### src/rtl/mips_pkg.sv
// rtl/mips_pkg.sv - shared widths, types and constants for the MIPS register file
package mips_pkg;

   localparam int DATA_W  = 32;
   localparam int ADDR_W  = 5;
   localparam int DEPTH   = 2 ** ADDR_W;
   localparam int WCNT_W  = 16;

   typedef logic [DATA_W-1:0] word_t;
   typedef logic [ADDR_W-1:0] reg_addr_t;
   typedef logic [WCNT_W-1:0] wcnt_t;

   localparam reg_addr_t ZERO_REG = '0;
   localparam wcnt_t     WCNT_MAX = '1;

endpackage

### src/rtl/banco_registradores_if.sv
// rtl/banco_registradores_if.sv - datapath-side read/write bus of the register file
interface banco_registradores_if;
   import mips_pkg::*;

   logic      we;
   reg_addr_t wa;
   word_t     wd;
   reg_addr_t ra1;
   reg_addr_t ra2;
   word_t     rd1;
   word_t     rd2;
   logic      rv1;
   logic      rv2;
   wcnt_t     wr_count;

   modport master (
      output we, wa, wd, ra1, ra2,
      input  rd1, rd2, rv1, rv2, wr_count
   );

   modport slave (
      input  we, wa, wd, ra1, ra2,
      output rd1, rd2, rv1, rv2, wr_count
   );

endinterface

### src/rtl/banco_decodificador_escrita.sv
// rtl/banco_decodificador_escrita.sv - write-address decoder, one-hot enable with r0 never selected
module banco_decodificador_escrita
   import mips_pkg::*;
(
   input  logic             we,
   input  reg_addr_t        wa,
   output logic [DEPTH-1:0] en
);

   // The zero-register rule lives only here: r0 can never be enabled.
   always_comb begin
      en = '0;
      if (we && (wa != ZERO_REG)) begin
         en[wa] = 1'b1;
      end
      en[0] = 1'b0;
   end

endmodule

### src/rtl/banco_registradores.sv
// rtl/banco_registradores.sv - 32x32 MIPS register file, 2 async read ports, 1 sync write port
// Optional write-to-read forwarding: BANCO_BYPASS_EN
module banco_registradores
   import mips_pkg::*;
(
   input  logic                   ck,
   input  logic                   reset_register,
   banco_registradores_if.slave   bus
);

   word_t            mem [DEPTH];
   logic [DEPTH-1:0] written;
   logic [DEPTH-1:0] wen;
   wcnt_t            wr_count_q;

   banco_decodificador_escrita u_dec (
      .we (bus.we),
      .wa (bus.wa),
      .en (wen)
   );

   always_ff @(posedge ck or negedge reset_register) begin
      if (!reset_register) begin
         for (int i = 0; i < DEPTH; i++) begin
            mem[i] <= '0;
         end
         written    <= '0;
         wr_count_q <= '0;
      end else begin
         for (int i = 0; i < DEPTH; i++) begin
            if (wen[i]) begin
               mem[i]     <= bus.wd;
               written[i] <= 1'b1;
            end
         end
         if ((|wen) && (wr_count_q != WCNT_MAX)) begin
            wr_count_q <= wr_count_q + wcnt_t'(1);
         end
      end
   end

   assign bus.wr_count = wr_count_q;

   // r0 is never written, so its storage stays 0; its valid flag is forced high.
   always_comb begin
      bus.rd1 = mem[bus.ra1];
      bus.rv1 = written[bus.ra1] | (bus.ra1 == ZERO_REG);
      bus.rd2 = mem[bus.ra2];
      bus.rv2 = written[bus.ra2] | (bus.ra2 == ZERO_REG);
`ifdef BANCO_BYPASS_EN
      if (reset_register && wen[bus.ra1]) begin
         bus.rd1 = bus.wd;
         bus.rv1 = 1'b1;
      end
      if (reset_register && wen[bus.ra2]) begin
         bus.rd2 = bus.wd;
         bus.rv2 = 1'b1;
      end
`endif
   end

endmodule

### src/flat_wrapper.sv
// flat-port wrapper written by rule: the top's interface ports become plain ports
module banco_registradores_flat import mips_pkg::*;
  (ck, reset_register, bus_we, bus_wa, bus_wd, bus_ra1, bus_ra2, bus_rd1, bus_rd2, bus_rv1, bus_rv2, bus_wr_count);
  banco_registradores_if bus_i ();
  input  logic ck;
  input  logic reset_register;
  input wire logic [$bits(bus_i.we)-1:0] bus_we;
  input wire logic [$bits(bus_i.wa)-1:0] bus_wa;
  input wire logic [$bits(bus_i.wd)-1:0] bus_wd;
  input wire logic [$bits(bus_i.ra1)-1:0] bus_ra1;
  input wire logic [$bits(bus_i.ra2)-1:0] bus_ra2;
  output wire logic [$bits(bus_i.rd1)-1:0] bus_rd1;
  output wire logic [$bits(bus_i.rd2)-1:0] bus_rd2;
  output wire logic [$bits(bus_i.rv1)-1:0] bus_rv1;
  output wire logic [$bits(bus_i.rv2)-1:0] bus_rv2;
  output wire logic [$bits(bus_i.wr_count)-1:0] bus_wr_count;
  assign bus_i.we = bus_we;
  assign bus_i.wa = bus_wa;
  assign bus_i.wd = bus_wd;
  assign bus_i.ra1 = bus_ra1;
  assign bus_i.ra2 = bus_ra2;
  assign bus_rd1 = bus_i.rd1;
  assign bus_rd2 = bus_i.rd2;
  assign bus_rv1 = bus_i.rv1;
  assign bus_rv2 = bus_i.rv2;
  assign bus_wr_count = bus_i.wr_count;
  banco_registradores u_core (.ck(ck), .reset_register(reset_register), .bus(bus_i));
endmodule
### config.mk
export PLATFORM = ihp-sg13g2
export DESIGN_NAME = banco_registradores_flat
export DESIGN_NICKNAME = d
export VERILOG_FILES = /design/src/rtl/mips_pkg.sv /design/src/rtl/banco_registradores_if.sv /design/src/rtl/banco_decodificador_escrita.sv /design/src/rtl/banco_registradores.sv /design/src/flat_wrapper.sv
export SDC_FILE = /design/constraint.sdc
export NUM_CORES = 2
export LEC_CHECK = 0
export ABC_AREA = 1
export BUFFER_PORTS_ARGS = -buffer_cell sg13g2_buf_2
export CORE_UTILIZATION = 30
export CTS_BUF_LIST = sg13g2_buf_8
export CTS_CLUSTER_DIAMETER = 80
export DETAILED_ROUTE_END_ITERATION = 16
export PLACE_DENSITY = 0.49
export SLEW_MARGIN = 20
export SYNTH_ARGS = -nofsm -noshare
export SYNTH_HDL_FRONTEND = slang
export SYNTH_SLANG_ARGS = --single-unit
### constraint.sdc
create_clock -name ck -period 2.6 [get_ports ck]
set_clock_uncertainty 0.1 [all_clocks]
set_input_delay 0.52 -clock ck [delete_from_list [all_inputs] [get_ports ck]]
set_output_delay 0.52 -clock ck [all_outputs]
set_load 0.05 [all_outputs]
# Word-level counts from Yosys, hierarchy flattened
# Index checks and enable logic that the tools add are counted.
# word_totals
ff_bits,1039
input_bits,50
out_inout_bits,82
wordCells,95
# op_classes
add_sub_neg,1
order_cmp,6
n_eq_ne,1
muxes,13
bitwise_logic,4
n_reduce_logical,7
# ops
operator,count
binary-select mux 32 bit (select 5 bit),2
2-to-1 mux 32 bit,5
OR reduction 31 bit,1
"less-than comparator 5 x 6 -> 1 bit, second input constant",3
"adder 16 x 1 -> 16 bit, second input constant",1
"inequality test 16 bit, second input constant",1
">= comparator 6 bit, second input constant",2
inverter 5 -> 6 bit,2
binary-select mux 1 bit (select 5 bit),2
logical NOT 5 bit,2
demux 1 bit (select 5 bit),1
">= comparator 5 x 1 -> 1 bit, second input constant",1
nonzero test 5 bit,1
logical AND 1 bit,3
2-to-1 mux 1 bit,3
bitwise OR 1 bit,2

# Logic depth before layout (Yosys ltp)
# logic_depth
word_depth,7
depth_mapped,16
mapped_depth_nobuf,10

# By module
# From an unflattened synthesis, not the netlist that was laid out.
# unflattened
cells_unflattened,7662
hier_area_um2,110288.6
# modules_own_cells
mod,n_inst,cells_each,area_each_um2,seq_area_each_um2
banco_registradores,1,7602,109679.0,52467.0
banco_decodificador_escrita,1,60,609.6,0.0

# Least setup slack after synthesis
# No wires, ideal clock.
# synth_timing
path_type,in2out
start,input port bus_ra1[0]
end,output port bus_rd1[18]
arrival_time_ns,1.825
required_time_ns,1.980
path_slack_ns,0.155
path_stages,11
path_buffers,5
cell_sequence,buf_2 -> inv_1 -> nor2_1 -> buf_1 -> buf_2 -> buf_1 -> buf_1 -> a21oi_1 -> a221oi_1 -> nor2_1 -> nor2b_1
# synth_between
elab_chain_len,4
# synth_rtl
element,line,source
from (decl),flat_wrapper.sv:10,input wire logic [$bits(bus_i.ra1)-1:0] bus_ra1;
inverter 5 -> 6 bit (implied by the code),banco_registradores.sv:46,bus.rd1 = mem[bus.ra1];
binary-select mux 32 bit (select 5 bit),banco_registradores.sv:46,
2-to-1 mux 32 bit (implied by the code) (2 in series),banco_registradores.sv:46,
to (decl),flat_wrapper.sv:12,output wire logic [$bits(bus_i.rd1)-1:0] bus_rd1;
# Every way passes these cells. The select of a mux whose other input is x is not followed.

# Worst setup path after layout
# layout_timing
start,input port bus_ra1[2]
end,output port bus_rd1[6]
# Same word-level chain as after synthesis.

==> results.cfg <==
[synthesis]
syn_avg_cell_area_um2 = 14.7
syn_inst = 6746
syn-num-nets = 6796
synth_ff_type = dfrbpq_1
syn_area_mm2 = 0.0994
ys_seq_area_share_pct = 51.2
synth_cell_types = 28
yosys_warnings = 1
synth-seq-cells = 1039

[finish]
final_common_cell = o21ai_1
layout_common_cells = o21ai_1, a21oi_1, dfrbpq_1
drive_above_1_share_pct = 13.4
fillerInstances = 21200
finalNetCount = 7937
area_growth_pct = 19.0

[route]
wl_um = 345000
vias = 57300
drc = 0
dr.pass1.iters = 5
wl_per_cell_um = 43.5
routedLengthmetal2_um = 158000
top_layer = Metal5
wl_metal3_um = 166000
dr_wl_metal4_um = 19900
first_iter_violations = 4423
vias_per_cell = 7.22
postRouteAntennaNets = 0

[timing]
timing.final.crit_share_pct = 97.9
rsz0062_at_grt = yes
slew_violations = 0
period_minus_slack_ns = 2.54
hold_slack_ns = 0.120
fin_tns_setup_ns = 0
fmax_ghz = 0.393
drv_fanout = 1
hold_violations = 0
setup_viol = 0
slew_headroom_pct = 76.1
worstMarginPinSlew_ns = 0.600

[global_route]
antenna_found_initial = 19
grt_overflow = 0
grt_pass1_vias = 55500
grt.total_usage_pct = 11.6
grt_first_pass_wirelength_um = 480000
grt_max_degree = 17

[power_and_ir_drop]
irDropWorstVdd_v = 0.0133
p_total_w = 0.0445
leakage_nw = 13800
power_density_mw_per_mm2 = 376

[floorplanning]
io-pin-count = 132
start_util_pct = 30.3
dieArea_mm2 = 0.373
num_rows = 151
tap_cells = 0
die_w_um = 611
core_mm2 = 0.328
die_h_um = 611

[hold_path]
min_path_type = primary input to flop

[setup_path]
startpoint_type = primary input
cp-end-kind = primary output
cp.required_ns = 1.98
cp_max_fo = 8
critPathKind = primary input to primary output
max_stage_delay_ns = 0.30
arrival_ns = 1.92
path_cells = buf_2 > buf_2 > nor2_2 > inv_1 > buf_8 > buf_8 > buf_2 > a21oi_1 > nor3_1 > a22oi_1 > buf_8
crit_slowest_cell = a22oi_1

[place]
port_buffers = 131
dpl.hpwl_um = 271000
place_congestion = 0.504

[clock_tree]
h-tree-depth = 5
cts-root-buf = buf_8
cts_buffer_depth = 4
clock-sinks = 1039
cts_buffers = 191
tritoncts = done
clkSlewWorstSetupHoldPaths_ns = 0.03
clock_latency_ns = 0.50

[outcome]
status = finished with violations
failed_checks = fanout limit

[job]
maxCapViolations = 0
[final timing paths]
| check | start | end | slack [ns] | cells past startpoint |
|---|---|---|---|---|
| setup / recovery | bus_ra1[2] | bus_rd1[6] | 0.06 | 11 |
| hold / removal | bus_wd[30] | u_core.mem[158] | 0.12 | 3 |
| setup reg to reg | u_core.bus.wr_count[0] | u_core.bus.wr_count[7] | 0.29 | 11 |
| hold reg to reg | u_core.mem[2] | u_core.mem[2] | 0.19 | 2 |
| max in group asynchronous | reset_register | u_core.mem[883] | 1.18 | 5 |
| min in group asynchronous | reset_register | u_core.bus.wr_count[7] | 0.40 | 1 |
[cells in the mapped netlist (7+ instances only)]
master / n / area, um^2
a21o_1: 10 / 127
a21oi_1: 1064 / 9650
a221oi_1: 124 / 1800
a22oi_1: 395 / 4290
buf_1: 709 / 5150
buf_2: 7 / 63.5
dfrbpq_1: 1039 / 50900
inv_1: 353 / 1920
nand2_1: 957 / 6950
nand2_2: 22 / 240
nand2b_1: 30 / 272
nand3_1: 329 / 2980
nor2_1: 324 / 2350
nor2b_1: 14 / 127
nor3_1: 68 / 617
o21ai_1: 1253 / 11400
or2_1: 10 / 90.7
[sequential cells by signal, indices dropped and copies added (netlist names)]
name,count
u_core.bus.wr_count,16
u_core.mem,992
u_core.written,31
[power by group]
part           switching, W  internal [W]
Combinational       0.00381       0.00247
Clock               0.00483       0.00606
Sequential          0.00163        0.0257
[critical path, delay by kind of cell]
kind / cells / cell delay (ns)
AOI/OAI and AO/OA: 2 / 0.37
buffers and inverters: 7 / 0.83
and+or+nand+nor: 2 / 0.19
[cells by family (layout without fill, tap and decap cells)]
| group | Yosys count | count (layout) | share of synthesized area, % |
|---|---|---|---|
| AOI/OAI and AO/OA | 2846 | 2846 | 27.4 |
| and+or+nand+nor | 1776 | 1776 | 14.0 |
| buffers and inverters | 1076 | 2270 | 7.32 |
| DFF | 1039 | 1039 | 51.2 |
| xor gates and xnor gates | 7 | 7 | 0.102 |
| muxes | 2 | 2 | 0.0365 |
| other | 0 | 6 | 0 |
[area by class of cell]
| type | count | area [um^2] | share of cell area (%) |
|---|---|---|---|
| Sequential cell | 1039 | 50900 | 43.0 |
| Multi-Input combinational cell | 4631 | 41400 | 35.0 |
| Timing Repair Buffer | 1671 | 18800 | 15.9 |
| Clock buffer | 211 | 4980 | 4.21 |
| Inverter | 353 | 1930 | 1.63 |
| Clock inverter | 35 | 278 | 0.235 |
| Antenna cell | 6 | 32.7 | 0.0276 |
[metrics by stage]
| step | worst slack (ns) | instance area (um^2) | std cells | util (%) |
|---|---|---|---|---|
| 6_report | 0.0551 | 118000 | 7946 | 36.1 |
| 3_3_place_gp | -0.448 | 111000 | 7666 | 33.9 |
| 5_1_grt | -0.0278 | 118000 | 7942 | 36.0 |
| 4_1_cts | -0.0237 | 117000 | 7921 | 35.7 |
| 2_1_floorplan | 0.155 | 99400 | 6746 | - |
| 3_5_place_dp | -0.442 | 111000 | 7667 | 33.9 |
[what timing repair did]
action | in CTS | in global routing
endpoints found under the setup margin | 48 | 52
hold buffers | 6 | 8
setup buffers | 5 | 12
endpoints found under the hold margin | 15 | 16
pin swaps | 27 | 46
gates resized for setup | 104 | 104
gates cloned | 0 | 0
[per-layer routing]
layer | GRT usage, % | up-vias
Metal1 | - | 26800
Metal2 | 25.7 | 28100
Metal3 | 20.3 | 2353
Metal4 | 0.613 | 109
Metal5 | 0.0490 | -
No activity file was read; power rests on OpenSTA's default activity.
